Note: the PDK is modified. The flow below ran on ASAP7 with modified .lib files, in which the cells' delays, pin capacitances and power were randomly rescaled. The results are therefore not those of the original ASAP7. The other PDK files (.lef, .gds, wire RC) are unchanged.

## src/rtl/ps2_host_tx.sv

```systemverilog
// PS/2 host-to-device transmitter: inhibits the bus, issues a request-to-send,
// clocks out one byte with odd parity on device clock falls and collects the ACK.
module ps2_host_tx #(
    parameter int INHIBIT_CYCLES = 5000,
    parameter int TIMEOUT_CYCLES = 1000000
) (
    input  logic       clk,
    input  logic       rst_n,
    input  logic [7:0] tx_data,
    input  logic       tx_valid,
    output logic       tx_ready,
    input  logic       ps_clk_in,
    input  logic       ps_dat_in,
    output logic       ps_clk_oe,
    output logic       ps_dat_oe,
    output logic       busy,
    output logic       done,
    output logic       ack_ok,
    output logic       error
);

    localparam int CMAX = (TIMEOUT_CYCLES > INHIBIT_CYCLES) ? TIMEOUT_CYCLES : INHIBIT_CYCLES;
    localparam int CW   = $clog2(CMAX + 1);
    localparam logic [CW-1:0] INH_LAST = CW'(INHIBIT_CYCLES - 1);
    localparam logic [CW-1:0] TO_LAST  = CW'(TIMEOUT_CYCLES - 1);

    localparam logic [2:0] S_IDLE      = 3'd0;
    localparam logic [2:0] S_INHIBIT   = 3'd1;
    localparam logic [2:0] S_REQ       = 3'd2;
    localparam logic [2:0] S_SEND      = 3'd3;
    localparam logic [2:0] S_WAIT_IDLE = 3'd4;

    logic [2:0]    state;
    logic [CW-1:0] cnt;
    logic [3:0]    bit_cnt;
    logic [7:0]    shreg;
    logic          parity;
    logic          dat_low;
    logic [1:0]    clk_sync;
    logic [1:0]    dat_sync;
    logic          clk_prev;
    logic          sync_clk;
    logic          sync_dat;
    logic          fall;

    // Synchronizers preset high so an idle bus never looks like a falling edge.
    always_ff @(posedge clk or negedge rst_n) begin
        if (!rst_n) begin
            clk_sync <= 2'b11;
            dat_sync <= 2'b11;
            clk_prev <= 1'b1;
        end else begin
            clk_sync <= {clk_sync[0], ps_clk_in};
            dat_sync <= {dat_sync[0], ps_dat_in};
            clk_prev <= clk_sync[1];
        end
    end

    assign sync_clk = clk_sync[1];
    assign sync_dat = dat_sync[1];
    assign fall     = clk_prev & ~sync_clk;

    always_ff @(posedge clk or negedge rst_n) begin
        if (!rst_n) begin
            state   <= S_IDLE;
            cnt     <= '0;
            bit_cnt <= '0;
            shreg   <= '0;
            parity  <= 1'b0;
            dat_low <= 1'b0;
            ack_ok  <= 1'b0;
            done    <= 1'b0;
            error   <= 1'b0;
        end else begin
            done  <= 1'b0;
            error <= 1'b0;
            case (state)
                S_IDLE: begin
                    if (tx_valid) begin
                        shreg  <= tx_data;
                        parity <= ~^tx_data;
                        ack_ok <= 1'b0;
                        cnt    <= '0;
                        state  <= S_INHIBIT;
                    end
                end
                S_INHIBIT: begin
                    if (cnt == INH_LAST) begin
                        cnt     <= '0;
                        bit_cnt <= '0;
                        state   <= S_REQ;
                    end else begin
                        cnt <= cnt + 1'b1;
                    end
                end
                S_REQ, S_SEND: begin
                    // The first fall in REQ is edge 1; a fall always beats an expiring timeout.
                    if (fall) begin
                        cnt     <= '0;
                        bit_cnt <= bit_cnt + 1'b1;
                        state   <= S_SEND;
                        if (bit_cnt < 4'd8) begin
                            dat_low <= ~shreg[0];
                            shreg   <= {1'b0, shreg[7:1]};
                        end else if (bit_cnt == 4'd8) begin
                            dat_low <= ~parity;
                        end else if (bit_cnt == 4'd9) begin
                            dat_low <= 1'b0;
                        end else begin
                            ack_ok  <= ~sync_dat;
                            dat_low <= 1'b0;
                            state   <= S_WAIT_IDLE;
                        end
                    end else if (cnt == TO_LAST) begin
                        state   <= S_IDLE;
                        error   <= 1'b1;
                        ack_ok  <= 1'b0;
                        dat_low <= 1'b0;
                        cnt     <= '0;
                    end else begin
                        cnt <= cnt + 1'b1;
                    end
                end
                S_WAIT_IDLE: begin
                    if (sync_clk && sync_dat) begin
                        done  <= 1'b1;
                        state <= S_IDLE;
                    end else if (fall) begin
                        cnt <= '0;
                    end else if (cnt == TO_LAST) begin
                        state   <= S_IDLE;
                        error   <= 1'b1;
                        ack_ok  <= 1'b0;
                        dat_low <= 1'b0;
                        cnt     <= '0;
                    end else begin
                        cnt <= cnt + 1'b1;
                    end
                end
                default: state <= S_IDLE;
            endcase
        end
    end

    // Line drives decode straight from reset-cleared state so reset releases them at once.
    assign tx_ready  = (state == S_IDLE);
    assign busy      = (state != S_IDLE);
    assign ps_clk_oe = (state == S_INHIBIT);
    assign ps_dat_oe = ((state == S_INHIBIT) && (cnt == INH_LAST)) ||
                       (state == S_REQ) ||
                       ((state == S_SEND) && dat_low);

endmodule

```

## config.mk

```make
export PLATFORM = asap7
export DESIGN_NAME = ps2_host_tx
export DESIGN_NICKNAME = d
export VERILOG_FILES = /design/src/rtl/ps2_host_tx.sv
export SDC_FILE = /design/constraint.sdc
export NUM_CORES = 1
export LEC_CHECK = 0
export BC_NLDM_LIB_FILES = /design/modified/asap7sc7p5t_AO_RVT_FF_nldm_211120.lib /design/modified/asap7sc7p5t_INVBUF_RVT_FF_nldm_220122.lib /design/modified/asap7sc7p5t_OA_RVT_FF_nldm_211120.lib /design/modified/asap7sc7p5t_SIMPLE_RVT_FF_nldm_211120.lib /design/modified/asap7sc7p5t_SEQ_RVT_FF_nldm_220123.lib
export BUFFER_PORTS_ARGS = -buffer_cell BUFx2_ASAP7_75t_R
export CORE_AREA = 1 1 9.5 9.7
export CORNER = BC
export DETAILED_ROUTE_END_ITERATION = 16
export DIE_AREA = 0 0 10.5 10.7
export GPL_TIMING_DRIVEN = 0
export HOLD_SLACK_MARGIN = 15.0
export PLACE_DENSITY = 0.73
export SLEW_MARGIN = 20
export SYNTH_ARGS = -nofsm -noshare
export SYNTH_HDL_FRONTEND = slang
export SYNTH_SLANG_ARGS = --single-unit
```

## constraint.sdc

```tcl
# times in ps, capacitances in fF
create_clock -name clk -period 390 [get_ports clk]
set_input_delay 78 -clock clk [delete_from_list [all_inputs] [get_ports clk]]
set_output_delay 78 -clock clk [all_outputs]
set_load 0.5 [all_outputs]
```

## asap7_excerpts/config.mk

```make
# From asap7/config.mk (excerpt)
# The design's config.mk overrides what is set with ?=.
export DONT_USE_CELLS          = *x1p*_ASAP7* *xp*_ASAP7*
export DONT_USE_CELLS          += SDF* ICG*
export IO_PLACER_H             ?= M4
export IO_PLACER_V             ?= M5
export PLACE_DENSITY ?= 0.60
export MIN_ROUTING_LAYER       ?= M2
export MIN_CLK_ROUTING_LAYER   ?= M4
export MAX_ROUTING_LAYER       ?= M7
```

## asap7_excerpts/tech.lef

```lef
# From asap7/lef/asap7_tech_1x_201209.lef (excerpt)
LAYER M2
  TYPE ROUTING ;
  DIRECTION HORIZONTAL ;
  WIDTH 0.018 ;
  PITCH 0.045 0.036 ;
END M2
LAYER M3
  TYPE ROUTING ;
  DIRECTION VERTICAL ;
  PITCH 0.036 ;
  WIDTH 0.018 ;
END M3
LAYER M4
  TYPE ROUTING ;
  DIRECTION HORIZONTAL ;
  PITCH 0.048 ;
  WIDTH 0.024 ;
END M4
LAYER M5
  TYPE ROUTING ;
  DIRECTION VERTICAL ;
  PITCH 0.048 ;
  WIDTH 0.024 ;
END M5
LAYER M6
  TYPE ROUTING ;
  DIRECTION HORIZONTAL ;
  PITCH 0.064 ;
  WIDTH 0.032 ;
END M6
LAYER M7
  TYPE ROUTING ;
  DIRECTION VERTICAL ;
  PITCH 0.064 ;
  WIDTH 0.032 ;
  TYPE ROUTING ;
  DIRECTION VERTICAL ;
END M7
# From asap7/lef/asap7sc7p5t_28_R_1x_220121a.lef (excerpt)
SITE asap7sc7p5t
  CLASS CORE ;
  SIZE 0.054 BY 0.270 ;
END asap7sc7p5t
```

## asap7_excerpts/setRC.tcl

```tcl
# From asap7/setRC.tcl (excerpt)
# kohm/um and fF/um, for estimates until the routed wires are extracted.
set_layer_rc -layer M2 -resistance 4.62311E-02 -capacitance 1.84542E-01
set_layer_rc -layer M3 -resistance 3.63251E-02 -capacitance 1.53955E-01
set_layer_rc -layer M4 -resistance 2.03083E-02 -capacitance 1.89434E-01
set_layer_rc -layer M5 -resistance 1.93005E-02 -capacitance 1.71593E-01
set_layer_rc -layer M6 -resistance 1.18619E-02 -capacitance 1.76146E-01
set_layer_rc -layer M7 -resistance 1.25311E-02 -capacitance 1.47030E-01
set_wire_rc -signal -resistance 3.23151E-02 -capacitance 1.73323E-01
set_wire_rc -clock -resistance 5.13971E-02 -capacitance 1.44549E-01
```

## asap7_excerpts/modified/cells.lib

```liberty
/* modified .lib (not the original values) */
/* Excerpt of the modified library that the flow read. Cells: for some kinds of gate, the type with
   the most instances after synthesis (run 1). It also covers part of the worst setup path after
   layout (run 1). Delay tables are given for some arcs of that path, cut to the rows and columns
   near its slews and loads. Where several tables fit an arc's edges, the slowest sets its delay;
   tables that set no delay on this path are left out. Further tables are examples, with their first
   few index points only. All files have the units and conditions of the first. Everything else is
   left out. */
/* /design/modified/asap7sc7p5t_AO_RVT_FF_nldm_211120.lib (modified) */
library (asap7sc7p5t_AO_RVT_FF_nldm_211120) {
  delay_model : table_lookup;
  capacitive_load_unit (1,ff);
  leakage_power_unit : "1pW";
  time_unit : "1ps";
  voltage_unit : "1V";
  nom_voltage : 0.77;
  lu_table_template (delay_template_7x7_x1) {
    variable_1 : input_net_transition;
    variable_2 : total_output_net_capacitance;
  }
  power_lut_template (power_template_7x7_x1) {
    variable_1 : input_transition_time;
    variable_2 : total_output_net_capacitance;
  }
  cell (AO21x1_ASAP7_75t_R) {
    area : 0.08748;
    leakage_power () {
      value : 132.864;
    }
    pin (Y) {
      direction : output;
      function : "(A1 * A2) + (B)";
      timing () {
        related_pin : "B";
        timing_sense : positive_unate;
        timing_type : combinational;
        when : "(!A1 * A2)";
        cell_rise (delay_template_7x7_x1) {
          index_1 ("5, 10, 20, 40");
          index_2 ("0.72, 1.44");
          values ( \
            "13.239, 15.9715", \
            "15.1447, 17.8412", \
            "17.8602, 20.6125", \
            "21.4975, 24.2618" \
          );
        }
      }
      internal_power () {
        related_pin : "B";
        when : "(!A1 * !A2)";
        rise_power (power_template_7x7_x1) {
          index_1 ("5, 10, 20");
          index_2 ("0.72, 1.44, 2.88");
          values ( \
            "0.144493, 0.151291, 0.157186", \
            "0.137555, 0.143149, 0.14925", \
            "0.133493, 0.138563, 0.145007" \
          );
        }
      }
    }
    pin (A1) {
      direction : input;
      capacitance : 0.502206;
      rise_capacitance : 0.502206;
      fall_capacitance : 0.495394;
    }
    pin (A2) {
      direction : input;
      capacitance : 0.51368;
      rise_capacitance : 0.51368;
      fall_capacitance : 0.513541;
    }
    pin (B) {
      direction : input;
      capacitance : 0.513915;
      rise_capacitance : 0.507723;
      fall_capacitance : 0.513915;
    }
  }
}
/* /design/modified/asap7sc7p5t_INVBUF_RVT_FF_nldm_220122.lib (modified) */
library (asap7sc7p5t_INVBUF_RVT_FF_nldm_211120) {
  lu_table_template (delay_template_7x7_x1) {
    variable_1 : input_net_transition;
    variable_2 : total_output_net_capacitance;
  }
  cell (BUFx2_ASAP7_75t_R) {
    area : 0.0729;
    leakage_power () {
      value : 109.593;
    }
    pin (Y) {
      direction : output;
      function : "A";
    }
    pin (A) {
      direction : input;
      capacitance : 0.582812;
      rise_capacitance : 0.582812;
      fall_capacitance : 0.582473;
    }
  }
  cell (BUFx3_ASAP7_75t_R) {
    area : 0.08748;
    pin (Y) {
      direction : output;
      function : "A";
      timing () {
        related_pin : "A";
        timing_sense : positive_unate;
        timing_type : combinational;
        cell_rise (delay_template_7x7_x1) {
          index_1 ("5, 10, 20");
          index_2 ("1.44, 2.88, 5.76");
          values ( \
            "17.5146, 20.0388, 24.4144", \
            "19.823, 22.3142, 26.6732", \
            "23.8965, 26.4175, 30.7955" \
          );
        }
      }
    }
    pin (A) {
      direction : input;
      capacitance : 0.700448;
      rise_capacitance : 0.7003;
      fall_capacitance : 0.700448;
    }
  }
  cell (INVx1_ASAP7_75t_R) {
    area : 0.04374;
    leakage_power () {
      value : 44.358;
    }
    pin (Y) {
      direction : output;
      function : "!A";
      timing () {
        related_pin : "A";
        timing_sense : negative_unate;
        timing_type : combinational;
        cell_rise (delay_template_7x7_x1) {
          index_1 ("5, 10");
          index_2 ("0.72, 1.44");
          values ( \
            "5.0451, 6.96343", \
            "6.48081, 8.59696" \
          );
        }
      }
    }
    pin (A) {
      direction : input;
      capacitance : 0.670042;
      rise_capacitance : 0.670004;
      fall_capacitance : 0.670042;
    }
  }
}
/* /design/modified/asap7sc7p5t_OA_RVT_FF_nldm_211120.lib (modified) */
library (asap7sc7p5t_OA_RVT_FF_nldm_211120) {
  lu_table_template (delay_template_7x7_x1) {
    variable_1 : input_net_transition;
    variable_2 : total_output_net_capacitance;
  }
  cell (OAI21x1_ASAP7_75t_R) {
    area : 0.11664;
    leakage_power () {
      value : 101.648;
    }
    pin (Y) {
      direction : output;
      function : "(!A1 * !A2) + (!B)";
      timing () {
        related_pin : "A1";
        timing_sense : negative_unate;
        timing_type : combinational;
        cell_rise (delay_template_7x7_x1) {
          index_1 ("5, 10");
          index_2 ("0.72, 1.44");
          values ( \
            "7.09041, 8.87224", \
            "8.49045, 10.2443" \
          );
        }
      }
    }
    pin (A1) {
      direction : input;
      capacitance : 0.892231;
      rise_capacitance : 0.892231;
      fall_capacitance : 0.881942;
    }
    pin (A2) {
      direction : input;
      capacitance : 0.776822;
      rise_capacitance : 0.775879;
      fall_capacitance : 0.776822;
    }
    pin (B) {
      direction : input;
      capacitance : 0.992801;
      rise_capacitance : 0.992354;
      fall_capacitance : 0.992801;
    }
  }
}
/* /design/modified/asap7sc7p5t_SIMPLE_RVT_FF_nldm_211120.lib (modified) */
library (asap7sc7p5t_SIMPLE_RVT_FF_nldm_250407) {
  lu_table_template (delay_template_7x7) {
    variable_1 : input_net_transition;
    variable_2 : total_output_net_capacitance;
  }
  power_lut_template (power_template_7x7) {
    variable_1 : input_transition_time;
    variable_2 : total_output_net_capacitance;
  }
  cell (AND2x2_ASAP7_75t_R) {
    area : 0.08748;
    cell_leakage_power : 141.654;
    leakage_power () {
      value : 141.654;
    }
    pin (Y) {
      direction : output;
      function : "(A * B)";
      internal_power () {
        related_pin : "B";
        rise_power (power_template_7x7) {
          index_1 ("5, 10, 20");
          index_2 ("1.44, 2.88");
          values ( \
            "0.77959, 0.805623", \
            "0.767802, 0.790557", \
            "0.752967, 0.767042" \
          );
        }
      }
    }
    pin (A) {
      direction : input;
      capacitance : 0.41849;
      rise_capacitance : 0.41849;
      fall_capacitance : 0.410135;
    }
    pin (B) {
      direction : input;
      capacitance : 0.426988;
      rise_capacitance : 0.426343;
      fall_capacitance : 0.426988;
    }
  }
  cell (AND3x1_ASAP7_75t_R) {
    area : 0.08748;
    pin (Y) {
      direction : output;
      function : "(A * B * C)";
      timing () {
        related_pin : "B";
        timing_sense : positive_unate;
        timing_type : combinational;
        cell_rise (delay_template_7x7) {
          index_1 ("5, 10, 20");
          index_2 ("1.44, 2.88");
          values ( \
            "23.2524, 28.5911", \
            "24.3787, 29.7227", \
            "26.6288, 31.9836" \
          );
        }
      }
    }
    pin (A) {
      direction : input;
      capacitance : 0.483458;
      rise_capacitance : 0.482792;
      fall_capacitance : 0.483458;
    }
    pin (B) {
      direction : input;
      capacitance : 0.453211;
      rise_capacitance : 0.453211;
      fall_capacitance : 0.444944;
    }
    pin (C) {
      direction : input;
      capacitance : 0.477609;
      rise_capacitance : 0.477609;
      fall_capacitance : 0.468774;
    }
  }
  cell (NAND2x1_ASAP7_75t_R) {
    area : 0.08748;
    cell_leakage_power : 72.2926;
    leakage_power () {
      value : 72.2926;
    }
    pin (Y) {
      direction : output;
      function : "(!A) + (!B)";
      timing () {
        related_pin : "A";
        timing_sense : negative_unate;
        timing_type : combinational;
        cell_rise (delay_template_7x7) {
          index_1 ("5, 10, 20");
          index_2 ("0.72, 1.44, 2.88");
          values ( \
            "8.29779, 10.4402, 14.6048", \
            "10.0516, 12.2068, 16.3997", \
            "13.1549, 15.7193, 20.0775" \
          );
        }
      }
    }
    pin (A) {
      direction : input;
      capacitance : 0.787655;
      rise_capacitance : 0.787655;
      fall_capacitance : 0.763076;
    }
    pin (B) {
      direction : input;
      capacitance : 0.788801;
      rise_capacitance : 0.787626;
      fall_capacitance : 0.788801;
    }
  }
  cell (NOR2x1_ASAP7_75t_R) {
    area : 0.08748;
    cell_leakage_power : 71.5617;
    leakage_power () {
      value : 71.5617;
    }
    pin (Y) {
      direction : output;
      function : "(!A * !B)";
    }
    pin (A) {
      direction : input;
      capacitance : 0.795291;
      rise_capacitance : 0.768508;
      fall_capacitance : 0.795291;
    }
    pin (B) {
      direction : input;
      capacitance : 0.806059;
      rise_capacitance : 0.806059;
      fall_capacitance : 0.804628;
    }
  }
  cell (NOR3x1_ASAP7_75t_R) {
    area : 0.16038;
    pin (Y) {
      direction : output;
      function : "(!A * !B * !C)";
      timing () {
        related_pin : "A";
        timing_sense : negative_unate;
        timing_type : combinational;
        cell_rise (delay_template_7x7) {
          index_1 ("20, 40, 80");
          index_2 ("0.72, 1.44");
          values ( \
            "16.6338, 21.311", \
            "20.4791, 26.4894", \
            "25.3099, 33.0271" \
          );
        }
      }
    }
    pin (A) {
      direction : input;
      capacitance : 1.04772;
      rise_capacitance : 1.04772;
      fall_capacitance : 1.04428;
    }
    pin (B) {
      direction : input;
      capacitance : 1.01944;
      rise_capacitance : 0.983471;
      fall_capacitance : 1.01944;
    }
    pin (C) {
      direction : input;
      capacitance : 0.990756;
      rise_capacitance : 0.950876;
      fall_capacitance : 0.990756;
    }
  }
  cell (OR4x1_ASAP7_75t_R) {
    area : 0.10206;
    cell_leakage_power : 110.63;
    leakage_power () {
      value : 110.63;
    }
    pin (Y) {
      direction : output;
      function : "(A) + (B) + (C) + (D)";
      timing () {
        related_pin : "A";
        timing_sense : positive_unate;
        timing_type : combinational;
        cell_rise (delay_template_7x7) {
          index_1 ("5, 10");
          index_2 ("0.72, 1.44");
          values ( \
            "13.4926, 16.2785", \
            "15.4205, 18.2097" \
          );
        }
      }
    }
    pin (A) {
      direction : input;
      capacitance : 0.584668;
      rise_capacitance : 0.584668;
      fall_capacitance : 0.583288;
    }
    pin (B) {
      direction : input;
      capacitance : 0.546144;
      rise_capacitance : 0.535908;
      fall_capacitance : 0.546144;
    }
    pin (C) {
      direction : input;
      capacitance : 0.544977;
      rise_capacitance : 0.533703;
      fall_capacitance : 0.544977;
    }
    pin (D) {
      direction : input;
      capacitance : 0.561094;
      rise_capacitance : 0.548836;
      fall_capacitance : 0.561094;
    }
  }
  cell (TIEHIx1_ASAP7_75t_R) {
    area : 0.04374;
    cell_leakage_power : 1.38375;
    leakage_power () {
      value : 1.38375;
    }
    pin (H) {
      direction : output;
      function : "1";
    }
  }
  cell (XNOR2x2_ASAP7_75t_R) {
    area : 0.16038;
    cell_leakage_power : 179.063;
    leakage_power () {
      value : 179.063;
    }
    pin (Y) {
      direction : output;
      function : "(A * B) + (!A * !B)";
      timing () {
        related_pin : "A";
        timing_sense : non_unate;
        timing_type : combinational;
        cell_rise (delay_template_7x7) {
          index_1 ("5, 10, 20");
          index_2 ("1.44, 2.88, 5.76");
          values ( \
            "28.8221, 31.9738, 37.6322", \
            "30.4281, 33.5873, 39.24", \
            "33.2389, 36.3941, 42.0614" \
          );
        }
      }
    }
    pin (A) {
      direction : input;
      capacitance : 1.00648;
      rise_capacitance : 1.00052;
      fall_capacitance : 1.00648;
    }
    pin (B) {
      direction : input;
      capacitance : 0.943336;
      rise_capacitance : 0.943336;
      fall_capacitance : 0.853942;
    }
  }
}
/* /design/modified/asap7sc7p5t_SEQ_RVT_FF_nldm_220123.lib (modified) */
library (asap7sc7p5t_SEQ_RVT_FF_nldm_220123) {
  lu_table_template (delay_template_7x7) {
    variable_1 : input_net_transition;
    variable_2 : total_output_net_capacitance;
  }
  power_lut_template (passive_power_template_7x1) {
    variable_1 : input_transition_time;
  }
  cell (DFFASRHQNx1_ASAP7_75t_R) {
    area : 0.37908;
    leakage_power () {
      value : 387.062;
    }
    pin (QN) {
      direction : output;
      function : "IQN";
      timing () {
        related_pin : "CLK";
        timing_sense : non_unate;
        timing_type : rising_edge;
        cell_fall (delay_template_7x7) {
          index_1 ("20, 40");
          index_2 ("2.88, 5.76, 11.52");
          values ( \
            "89.4234, 106.277, 133.459", \
            "96.6642, 113.532, 140.73" \
          );
        }
      }
    }
    pin (CLK) {
      direction : input;
      capacitance : 0.387427;
      rise_capacitance : 0.387427;
      fall_capacitance : 0.387278;
      internal_power () {
        when : "(!D * !RESETN * !SETN * !QN)";
        rise_power (passive_power_template_7x1) {
          index_1 ("5, 10, 20");
          values ( \
            "0.36795, 0.362626, 0.357469" \
          );
        }
      }
    }
    pin (D) {
      direction : input;
      capacitance : 0.48004;
      rise_capacitance : 0.48004;
      fall_capacitance : 0.477793;
    }
    pin (RESETN) {
      direction : input;
      capacitance : 0.61824;
      rise_capacitance : 0.61824;
      fall_capacitance : 0.616233;
    }
    pin (SETN) {
      direction : input;
      capacitance : 0.896634;
      rise_capacitance : 0.894825;
      fall_capacitance : 0.896634;
    }
    ff (IQN,IQNN) {
      clear : "!SETN";
      clocked_on : "CLK";
      next_state : "!D";
      preset : "!RESETN";
    }
  }
}
```

Results with the modified .lib:
# --- Cells and area after synthesis (run 1), for the excerpt's cell types ---
synth_cell_usage:
  columns: ["cell_type", "count", "area_um2"]
  rows:
  - ["DFFASRHQNx1", 45, 17.059]
  - ["INVx1", 31, 1.356]
  - ["AO21x1", 23, 2.012]
  - ["AND2x2", 19, 1.662]
  - ["NAND2x1", 18, 1.575]
  - ["AND3x1", 11, 0.962]
  - ["OAI21x1", 10, 1.166]
  - ["XNOR2x2", 9, 1.443]
  - ["OR4x1", 8, 0.816]
  - ["NOR2x1", 7, 0.612]
  - ["BUFx2", 6, 0.437]
  - ["NOR3x1", 2, 0.321]
  - ["BUFx3", 1, 0.087]
  - ["TIEHIx1", 1, 0.044]
  - ["types not in the excerpt (19)", 76, 8.835]
  - ["total", 267, 38.389]

# --- Cell delays on the worst setup path of the routed design (run 1) ---
# With extracted wires. A load is pins plus wire; the timer also models wire resistance, so a delay can differ from the table's value at that load.
layout_launch:
  path_type: "reg-to-output"
  launch_clock_arrival_ps: 59.9
layout_arcs:
  columns: ["cell_type", "pins", "edge_in_out", "input_wire_delay_ps", "in_slew_ps", "load_cap_fF", "cell_delay_ps"]
  rows:
  - ["DFFASRHQNx1", "CLK -> QN", "rise -> fall", 0.0, 38.4, 5.86, 113.1]
  - ["NOR3x1", "A -> Y", "fall -> rise", 0.4, 73.6, 0.50, 22.2]
  - ["AND5x1", "D -> Y", "rise -> rise", 0.0, 32.9, 1.29, 40.8]
  - ["AND3x1", "B -> Y", "rise -> rise", 0.1, 19.0, 1.83, 27.8]
  - ["AO21x1", "B -> Y", "rise -> rise", 0.2, 19.0, 1.01, 18.7]
  - ["BUFx3", "A -> Y", "rise -> rise", 0.1, 12.5, 0.67, 19.5]
layout_capture:
  t_arrival_ps: 303.0
  t_required_ps: 312.0
  setup_slack_ps: 9.0

Results with the modified .lib:
==> key figures, run 1 <==
Run status
  – Status: complete, no violations

Worst setup path
  – CP Data Required Time: 312 ps
  – CP Max Fanout: 7
  – Worst R2R Path Depth: 6
  – Worst Path Arrival: 303 ps
  – Worst R2R End: cnt[17]
  – FF-to-FF Start: cnt[1]
  – Crit Path Class: reg -> out
  – Worst setup SP type: register
  – Worst setup EP type: primary output
  – Flop2flop setup slack: 28 ps

Logic synthesis
  – Synthesis-stage register bit count: 45
  – Top area cells in the synthesized netlist: DFFASRHQNx1 (44%), AO21x1 (5.2%), AND2x2 (4.3%), NAND2x1 (4.1%), XNOR2x2 (3.8%)
  – Main synth FF type: DFFASRHQNx1
  – Most common cell in the netlist: DFFASRHQNx1
  – Register area share after synthesis: 44.4%
  – Netlist Area Pre-Place: 38.4 sq um
  – Post-Syn Area per Cell: 0.144 sq um
  – Ys async rst share: 100%
  – Post-synth top area share: 44.4%
  – Warnings, synthesis: 1
  – Mapped Cells: 267
  – Yosys cell types: 33
  – Post-synth top cells: DFFASRHQNx1 (45), INVx1 (31), AO21x1 (23), AND2x2 (19), NAND2x1 (18)
  – Synth area leader: DFFASRHQNx1

Timing
  – Tmin final: 381 ps
  – Rel. slew slack: 43.7%
  – Max Freq: 2620 MHz
  – RSZ-0062 raised after global routing: true
  – Fin. max-slew vios: 0
  – Endpoints failing setup: 0
  – Worst slew pin tran: 180 ps
  – Crit share post-route: 97.7%
  – Final hold violations: 0
  – Clk_skew: 5.43 ps

Pwr
  – PwrDens: 14500 mW/mm^2
  – VDD IR-drop max: 0.00400 V
  – Tot Pwr: 0.649 mW
  – Leakage: 34.3 nW

CTS
  – Clock root buffer: BUFx2
  – H-tree levels: 2
  – Worst-path clk slew: 39 ps
  – CTS Buf Count: 5
  – CTS tree: done
  – Clock latency on the worst-skew pair: 61 ps
  – Clk sinks: 45
  – Max Root-Sink Buffers: 2

Detailed routing
  – M3 wire length: 300 um
  – DRT Wirelength: 617 um
  – WL M2: 248 um
  – 1st-iter DRT viols: 43
  – Vias per inst: 6.42
  – Post-route ant nets: 0
  – Residual DRC: 0
  – DR vias: 2602
  – M4 WL post-DR: 50 um
  – Iteration count of the initial detailed-routing pass: 4
  – Detailed-route wire length per cell: 1.52 um

Placement
  – Final GP Congestion: 0.547
  – Final HPWL DP: 462 um
  – Placed insts: 392
  – DP Area: 43.5 sq um
  – Port buffer count: 19

Floorplanning
  – Rows: 31
  – Total core area: 70.5 sq um
  – I/O pins: 20
  – Die height: 10.7 um
  – Die area: 112 sq um
  – Initial core utilization: 54.4%
  – Die X: 10.5 um

Global route
  – Vias in the first global route: 2375
  – GRT Residual Overflow: 0
  – Largest net degree at the start of global routing: 46
  – GR Util All Layers: 7.18%
  – Global-route wire length before repair: 1040 um

Layout
  – Share of layout cells above drive strength 1: 29.4%
  – Non-filler cells, final: 405
  – Layout area overhead: 16.5%
  – Total Nets Final: 355
  – Filler cell count: 395
  – N_diodes: 0
  – Final Cell Area: 44.7 sq um

Worst hold path
  – Worst hold path class: in -> async

Run
  – # Max-Cap Violations: 0
-- critical path: stages (launching register included) --
cell and delay (ps):
DFFASRHQNx1 113, NOR3x1 22, AND5x1 41, AND3x1 28, AO21x1 19, BUFx3 20
-- registers in the layout, indices dropped and copies added, names as in the netlist, 2 cells and up --
register  flops
cnt          20
dat_sync      2
clk_sync      2
shreg         8
bit_cnt       4
state         3
-- layer usage --
layer	up-vias	global-route usage (%)	share of wire [%]
M5	0	2.10	2.9
M6	0	0	0
M3	120	13.8	49
M2	1437	17.2	40
M1	1023	-	-
M4	22	1.98	8.1
M7	-	0	0
-- power breakdown --
part	switching, mW	internal [mW]	total (mW)
sequential	0.0282	0.193	0.221
combinational	0.142	0.176	0.318
clock	0.0476	0.0622	0.110
total	0.218	0.430	0.649
-- final cells by class --
cell class	instances	area, sq um	share of cell area [%]
buffer	8	0.642	1.43
clock inverter	1	0.0729	0.163
tap	62	1.81	4.04
tie	45	1.97	4.40
inverter	31	1.36	3.03
multi-input combinational	182	19.3	43.1
clock buffer	7	0.714	1.60
sequential	45	17.1	38.1
timing repair buffer	24	1.81	4.04
-- cell families after synthesis --
family                    share of synthesized area, %
AOI/OAI and AO/OA                                 17.9
xor gates and xnor gates                          6.34
buffers and inverters                             5.20
DFF                                               44.4
other                                            0.114
and+or+nand+nor                                   26.0
-- through the flow --
| step | setup slack, ps | utilization (%) | hold slack (ps) | TNS [ps] |
|---|---|---|---|---|
| floorplan | 50.4 | - | 32.9 | 0 |
| finish | 9.03 | 63.4 | 20.8 | 0 |
| global placement | 33.3 | 61.7 | 50.5 | 0 |
| detailed placement | 33.4 | 61.7 | 50.9 | 0 |
| global route | -4.46 | 63.4 | 18.1 | -4.46 |
| CTS | 1.17 | 63.0 | 20.7 | 0 |
-- cells in the final DEF (no fill, tap or decap), types with 2 or more instances in the layout --
master | netlist | routed
DFFASRHQNx1 | 45 | 45
TIEHIx1 | 1 | 45
INVx1 | 31 | 31
BUFx2 | 6 | 31
AO21x1 | 23 | 23
AND2x2 | 19 | 19
NAND2x1 | 18 | 18
AND3x1 | 11 | 11
AOI21x1 | 11 | 11
AND4x1 | 10 | 10
OAI21x1 | 10 | 10
XNOR2x2 | 9 | 9
OR2x2 | 8 | 8
OR4x1 | 8 | 8
OA211x2 | 8 | 8
OR3x1 | 7 | 7
NOR2x1 | 7 | 7
BUFx3 | 1 | 5
AND5x1 | 4 | 4
OR3x4 | 4 | 4
XOR2x2 | 4 | 4
OA21x2 | 4 | 4
OAI22x1 | 4 | 4
NOR3x1 | 2 | 2
OR3x2 | 2 | 2
OR5x1 | 2 | 2
XNOR2x1 | 2 | 2
-- how the worst max path moves through the flow --
stage	from	endpoint	cells after the start
after floorplan	cnt[0]	cnt[17]	6
after global placement	cnt[1]	cnt[17]	6
after detailed placement	cnt[1]	cnt[17]	6
after CTS	cnt[0]	ps_dat_oe	5
after global routing	cnt[0]	ps_dat_oe	5
final	cnt[7]	ps_dat_oe	5
-- repair_timing --
action / in CTS / in global routing
setup buffers: 0 / 3
endpoints found under the setup margin: 0 / 1
endpoints found under the hold margin: 2 / 0
hold buffers: 2 / 0
gates resized for setup: 0 / 1
Note: power is estimated with default switching activity, not from simulation.
==> run 2: changes to the inputs <==
Settings changed: CORE_AREA 1 1 9.5 9.7 to 1 1 10.4 10.6, DIE_AREA 0 0 10.5 10.7 to 0 0 11.4 11.6, PLACE_DENSITY 0.73 to 0.62.
Results with the modified .lib:
==> run 2 against run 1 <==
  * Fmax fell by 0.16%
  * Critical path depth rose by 2
  * Wire length rose by 6.6%
  * Clock-buffer cell count did not move
  * Cell count rose by 3.0%
  * Critical endpoint is now cnt[17]
  * Critical path type is now reg -> reg
  * Utilization fell by 12 points
  * Hold slack improved by 5.6 ps
  * Die area rose by 18%
  * Flip-flop and latch count did not move
  * Clock power fell by 5%
  * Cell area rose by 1.3%
==> key figures, run 2 (synthesized netlist as in run 1, its figures left out) <==
Worst setup path
  – CP Data Required Time: 432 ps
  – Worst Path Arrival: 423 ps
  – Worst setup EP type: register
  – Worst setup SP type: register
  – Slowest cell on crit path: DFFASRHQNx1
  – CP Max Fanout: 7
  – Crit Path Class: reg -> reg
  – Cells along the critical path: BUFx3 -> OR4x1 -> OR4x1 -> AO211x2 -> OR5x1 -> XOR2x2 -> AND2x4
  – Flop2flop setup slack: 8 ps
  – Most used cell, CP: OR4x1
  – Critical Path Max Stage Delay: 100 ps

CTS
  – Max Root-Sink Buffers: 2
  – CTS Buf Count: 5
  – Worst-path clk slew: 34 ps
  – Clk sinks: 45
  – CTS tree: done
  – Clock root buffer: BUFx2
  – H-tree levels: 2
  – Clock latency on the worst-skew pair: 61 ps

Timing
  – Worst Hold Slack: 26.4 ps
  – Final WS setup: 8.42 ps
  – Max Freq: 2620 MHz
  – Setup TNS: 0 ps
  – Tmin final: 382 ps
  – Worst slew pin tran: 181 ps
  – Crit share post-route: 97.8%
  – Rel. slew slack: 43.5%
  – RSZ-0062 raised after global routing: false
  – Clk_skew: 6.35 ps
  – Final hold violations: 0
  – Fin. max-slew vios: 0
  – Endpoints failing setup: 0

Layout
  – Top flop regs: cnt (20), shreg (8), bit_cnt (4)
  – Non-filler cells, final: 417
  – Largest register FFs: 20
  – Filler cell count: 487
  – Total Nets Final: 360
  – Commonest cells after routing, fill and taps aside: DFFASRHQNx1 (45), TIEHIx1 (45), BUFx2 (32), INVx1 (30), AO21x1 (23)
  – Share of layout cells above drive strength 1: 30.5%
  – Largest Register: cnt
  – Fin util: 51.3%
  – N_diodes: 0
  – Layout area overhead: 18.0%
  – Final Cell Area: 45.3 sq um
  – Multi-input gate area: 19.3 sq um
  – Register area: 17.1 sq um

Pwr
  – PwrDens: 14300 mW/mm^2
  – Psw: 0.219 mW
  – VDD IR-drop max: 0.00480 V
  – Tot Pwr: 0.646 mW
  – Pint: 0.427 mW
  – Reg power frac: 34.1%
  – Leakage: 35.1 nW
  – Switch share: 33.9%
  – Power share of the combinational group: 49.6%
  – Clock share of power: 16.3%

Floorplanning
  – Die X: 11.4 um
  – Rows: 35
  – Die area: 132 sq um
  – I/O pins: 20
  – Total core area: 88.3 sq um
  – Initial core utilization: 43.5%
  – Die height: 11.6 um

Detailed routing
  – Post-route ant nets: 0
  – Iteration count of the initial detailed-routing pass: 4
  – Detailed-route wire length per cell: 1.58 um
  – Residual DRC: 0
  – DR vias: 2590
  – DRT Wirelength: 658 um
  – Vias per inst: 6.21
  – 1st-iter DRT viols: 39

Global route
  – Vias in the first global route: 2533
  – GRT Residual Overflow: 0
  – Global-route wire length before repair: 1130 um
  – GR Util All Layers: 6.34%
  – Largest net degree at the start of global routing: 46

Placement
  – Port buffer count: 19
  – DP Area: 43.7 sq um
  – Final GP Congestion: 0.530
  – Place WS: 36.3 ps
  – Final HPWL DP: 490 um
  – Placed insts: 400

Run status
  – Status: complete, no violations

Worst hold path
  – Worst hold path class: in -> reg

Run
  – # Max-Cap Violations: 0
## run 2: repair_timing
action | CTS | global route
setup endpoints to repair | 0 | 1
setup buffers | 0 | 8
resized for setup | 0 | 1
hold buffers | 2 | 0
hold endpoints to repair | 2 | 0
## run 2: worst max-delay path: cells and delay by family (launching register included)
family                    cells  cell delay (ps)
and+or+nand+nor               4              154
AOI/OAI and AO/OA             1               33
buffers and inverters         1               36
DFF                           1              100
xor gates and xnor gates      1               40
## run 2: worst paths after layout
path                               endpoint  depth (start not counted)         from
worst max-delay path                cnt[17]                          7       cnt[0]
max in group asynchronous          clk_prev                          1        rst_n
worst min register to register  clk_sync[1]                          1  clk_sync[0]
min in group asynchronous           cnt[11]                          1        rst_n
worst max register to register      cnt[17]                          7       cnt[0]
worst min-delay path            clk_sync[0]                          2    ps_clk_in
## run 2: cell type report
type	count	area share, %
multi-input cells	182	42.6
flip-flops and latches	45	37.6
repair buffers	29	4.92
well taps	70	4.50
tie cells	45	4.34
inverters	31	3.02
clock buffers	7	1.58
plain buffers	8	1.42
## run 2: metal layers
metal  wire [um]  global-route usage [%]  up-vias
M1             -                       -     1031
M2           259                    13.9     1457
M3           348                    13.6       80
M4            27                    1.30       22
M5            22                    2.02        0
M6             0                       0        0
M7             0                       0        -
## run 2: power by group through the flow
stage | clock network, mW | logic, mW | registers [mW]
floorplan | 0 | 0.267 | 0.222
detailed placement | 0 | 0.314 | 0.226
global route | 0.112 | 0.338 | 0.223
global placement | 0 | 0.312 | 0.225
CTS | 0.108 | 0.315 | 0.221
finish | 0.105 | 0.320 | 0.220
==> run 3: changes to the inputs <==
Settings changed: ABC_AREA set to 1, CORE_AREA 1 1 10.4 10.6 to 1 1 11.7 11.9, DIE_AREA 0 0 11.4 11.6 to 0 0 12.7 12.9.
Results with the modified .lib:
==> run 3 against run 2 <==
  * Clock power increased by 50%
  * Utilization decreased by 0.87 points
  * Non-clock buffer count increased by 3
  * Hold slack got worse by 5.0 ps
  * Global-route usage increased by 0.88 points
  * Cell area increased by 28%
  * Wire length increased by 39%
  * Total power increased by 8.0%
  * First-iteration DRC count increased by 33%
  * Largest power group unchanged
==> key figures, run 3 <==
Global route
  – GR Util All Layers: 7.22%
  – Top Usage Layer GRT: M2
  – Global-route wire length before repair: 1530 um
  – Routing usage on M3: 14.8%
  – Largest net degree at the start of global routing: 46
  – Vias in the first global route: 3221
  – GR Util M4: 1.97%
  – Routing usage on M2: 16.5%
  – GRT Residual Overflow: 0

Timing
  – Fin. max-slew vios: 0
  – Worst slew pin tran: 188 ps
  – Setup TNS: 0 ps
  – Crit share post-route: 96.3%
  – Worst Hold Slack: 21.4 ps
  – Final hold violations: 0
  – Rel. slew slack: 41.4%
  – Tmin final: 376 ps
  – Max Freq: 2660 MHz
  – RSZ-0062 raised after global routing: false
  – Clk_skew: 3.85 ps
  – Endpoints failing setup: 0
  – Final WS setup: 14.4 ps

Logic synthesis
  – Most common cell in the netlist: NAND2x1
  – Main synth FF type: DFFASRHQNx1
  – Post-Syn Area per Cell: 0.124 sq um
  – Netlist Area Pre-Place: 50.3 sq um
  – Warnings, synthesis: 1
  – Synthesis-stage register bit count: 45
  – Post-synth top area share: 33.9%
  – Top area cells in the synthesized netlist: DFFASRHQNx1 (34%), NAND2x1 (18%), OAI21x1 (13%), INVx1 (7.0%), NAND3x1 (4.8%)
  – Post-synth top cells: NAND2x1 (101), INVx1 (80), OAI21x1 (57), DFFASRHQNx1 (45), NAND3x1 (15)
  – Register area share after synthesis: 33.9%
  – Ys async rst share: 100%
  – Yosys cell types: 32
  – Mapped Cells: 406
  – Synth area leader: DFFASRHQNx1

CTS
  – CTS tree: done
  – Max Root-Sink Buffers: 2
  – Clock root buffer: BUFx4
  – Clk sinks: 45
  – Post-CTS resize count: 0
  – Clock latency on the worst-skew pair: 68 ps
  – Worst-path clk slew: 28 ps
  – H-tree levels: 2
  – CTS Buf Count: 5

Floorplanning
  – Rows: 40
  – I/O pins: 20
  – Die height: 12.9 um
  – Total core area: 115 sq um
  – Initial core utilization: 43.8%
  – Die area: 164 sq um
  – Die X: 12.7 um

Worst setup path
  – Crit Path Class: reg -> out
  – CP Data Required Time: 312 ps
  – CP Max Fanout: 6
  – Worst setup SP type: register
  – Worst setup EP type: primary output
  – Worst Path Arrival: 298 ps

Layout
  – Multi-input gate area: 28.2 sq um
  – N_diodes: 0
  – Layout area overhead: 15.3%
  – Final Cell Area: 58.0 sq um
  – Share of layout cells above drive strength 1: 19.1%
  – Commonest non-fill, non-tap cell in the layout: NAND2x1
  – Top flop regs: cnt (20), shreg (8), bit_cnt (4)
  – Largest Register: cnt
  – Commonest cells after routing, fill and taps aside: NAND2x1 (101), INVx1 (80), OAI21x1 (57), DFFASRHQNx1 (45), TIEHIx1 (45)
  – Largest register FFs: 20
  – Filler cell count: 671
  – Register area: 17.1 sq um
  – Total Nets Final: 500

Run status
  – Status: complete, no violations

Run
  – # Max-Cap Violations: 0

Detailed routing
  – Post-route ant nets: 0
  – 1st-iter DRT viols: 52
  – DRT Wirelength: 913 um
  – Vias per inst: 5.94
  – Iteration count of the initial detailed-routing pass: 2
  – Detailed-route wire length per cell: 1.61 um
  – DR vias: 3375
  – Residual DRC: 0

Pwr
  – PwrDens: 12000 mW/mm^2
  – VDD IR-drop max: 0.00445 V
  – Tot Pwr: 0.697 mW
  – Leakage: 39.8 nW

Placement
  – Final HPWL DP: 684 um
  – Place WS: 77.5 ps
  – Final GP Congestion: 0.557
  – Port buffer count: 19
  – DP Area: 55.9 sq um

Worst hold path
  – Worst hold path class: in -> reg
## run 3: cell types whose count changed after synthesis, sizes merged, moves of 11 or more
cell	delta
INV	+54
AO21	-14
OR3	-11
NAND2	+91
OAI21	+47
AND2	-13
NAND3	+15
## run 3: final cells by class
class	count	area share, %
tap	80	4.02
multi-input combinational	265	48.7
buffer	10	1.86
clock inverter	1	0.126
clock buffer	7	1.84
tie	45	3.40
inverter	85	6.66
timing repair buffer	30	3.95
sequential	45	29.4
## run 3: worst max-delay path, stage by stage (launching register included)
cell and delay [ps]:
DFFASRHQNx1 89, NOR2x2 40, AND4x1 35, NAND2x1 10, NOR2x1 13, AO21x1 20
BUFx2 21
## run 3: metrics by stage
stage | std cells | util [%]
after floorplan | 450 | -
after global placement | 549 | 48.7
after detailed placement | 549 | 48.7
after CTS | 561 | 49.9
after global routing | 568 | 50.5
final | 568 | 50.5
## run 3: final timing paths
kind / slack, ps / endpoint / startpoint / cells after the start
max reg2reg: 87 / shreg[6] / state[2] / 6
min in group asynchronous: 26 / cnt[13] / rst_n / 1
min reg2reg: 51 / clk_sync[1] / clk_sync[0] / 1
max in group asynchronous: 261 / clk_prev / rst_n / 1
max: 14 / ps_dat_oe / cnt[0] / 6
min: 21 / shreg[7] / tx_data[7] / 3
## run 3: power by group
| part | internal (mW) | switching, mW | total [mW] |
|---|---|---|---|
| Clock | 0.102 | 0.0546 | 0.157 |
| Sequential | 0.189 | 0.0286 | 0.217 |
| Combinational | 0.145 | 0.178 | 0.323 |
| Total | 0.436 | 0.261 | 0.697 |
## run 3: what timing repair did
item | CTS | global route
hold endpoints to repair | 2 | 2
setup buffers | 2 | 5
hold buffers | 2 | 2
setup endpoints to repair | 1 | 1
## run 3: routing by layer
metal | wire length (um) | part of all wire, %
M4 | 61 | 6.7
M7 | 0 | 0
M6 | 0 | 0
M3 | 455 | 50
M5 | 20 | 2.2
M2 | 376 | 41
## run 3: cell families after synthesis
family / Yosys count / share of synthesized area, %
compound gates: 85 / 19.0
xor+xnor: 12 / 3.89
buf+inv: 95 / 9.83
flops: 45 / 33.9
other cells: 1 / 0.0870
simple gates: 168 / 33.3
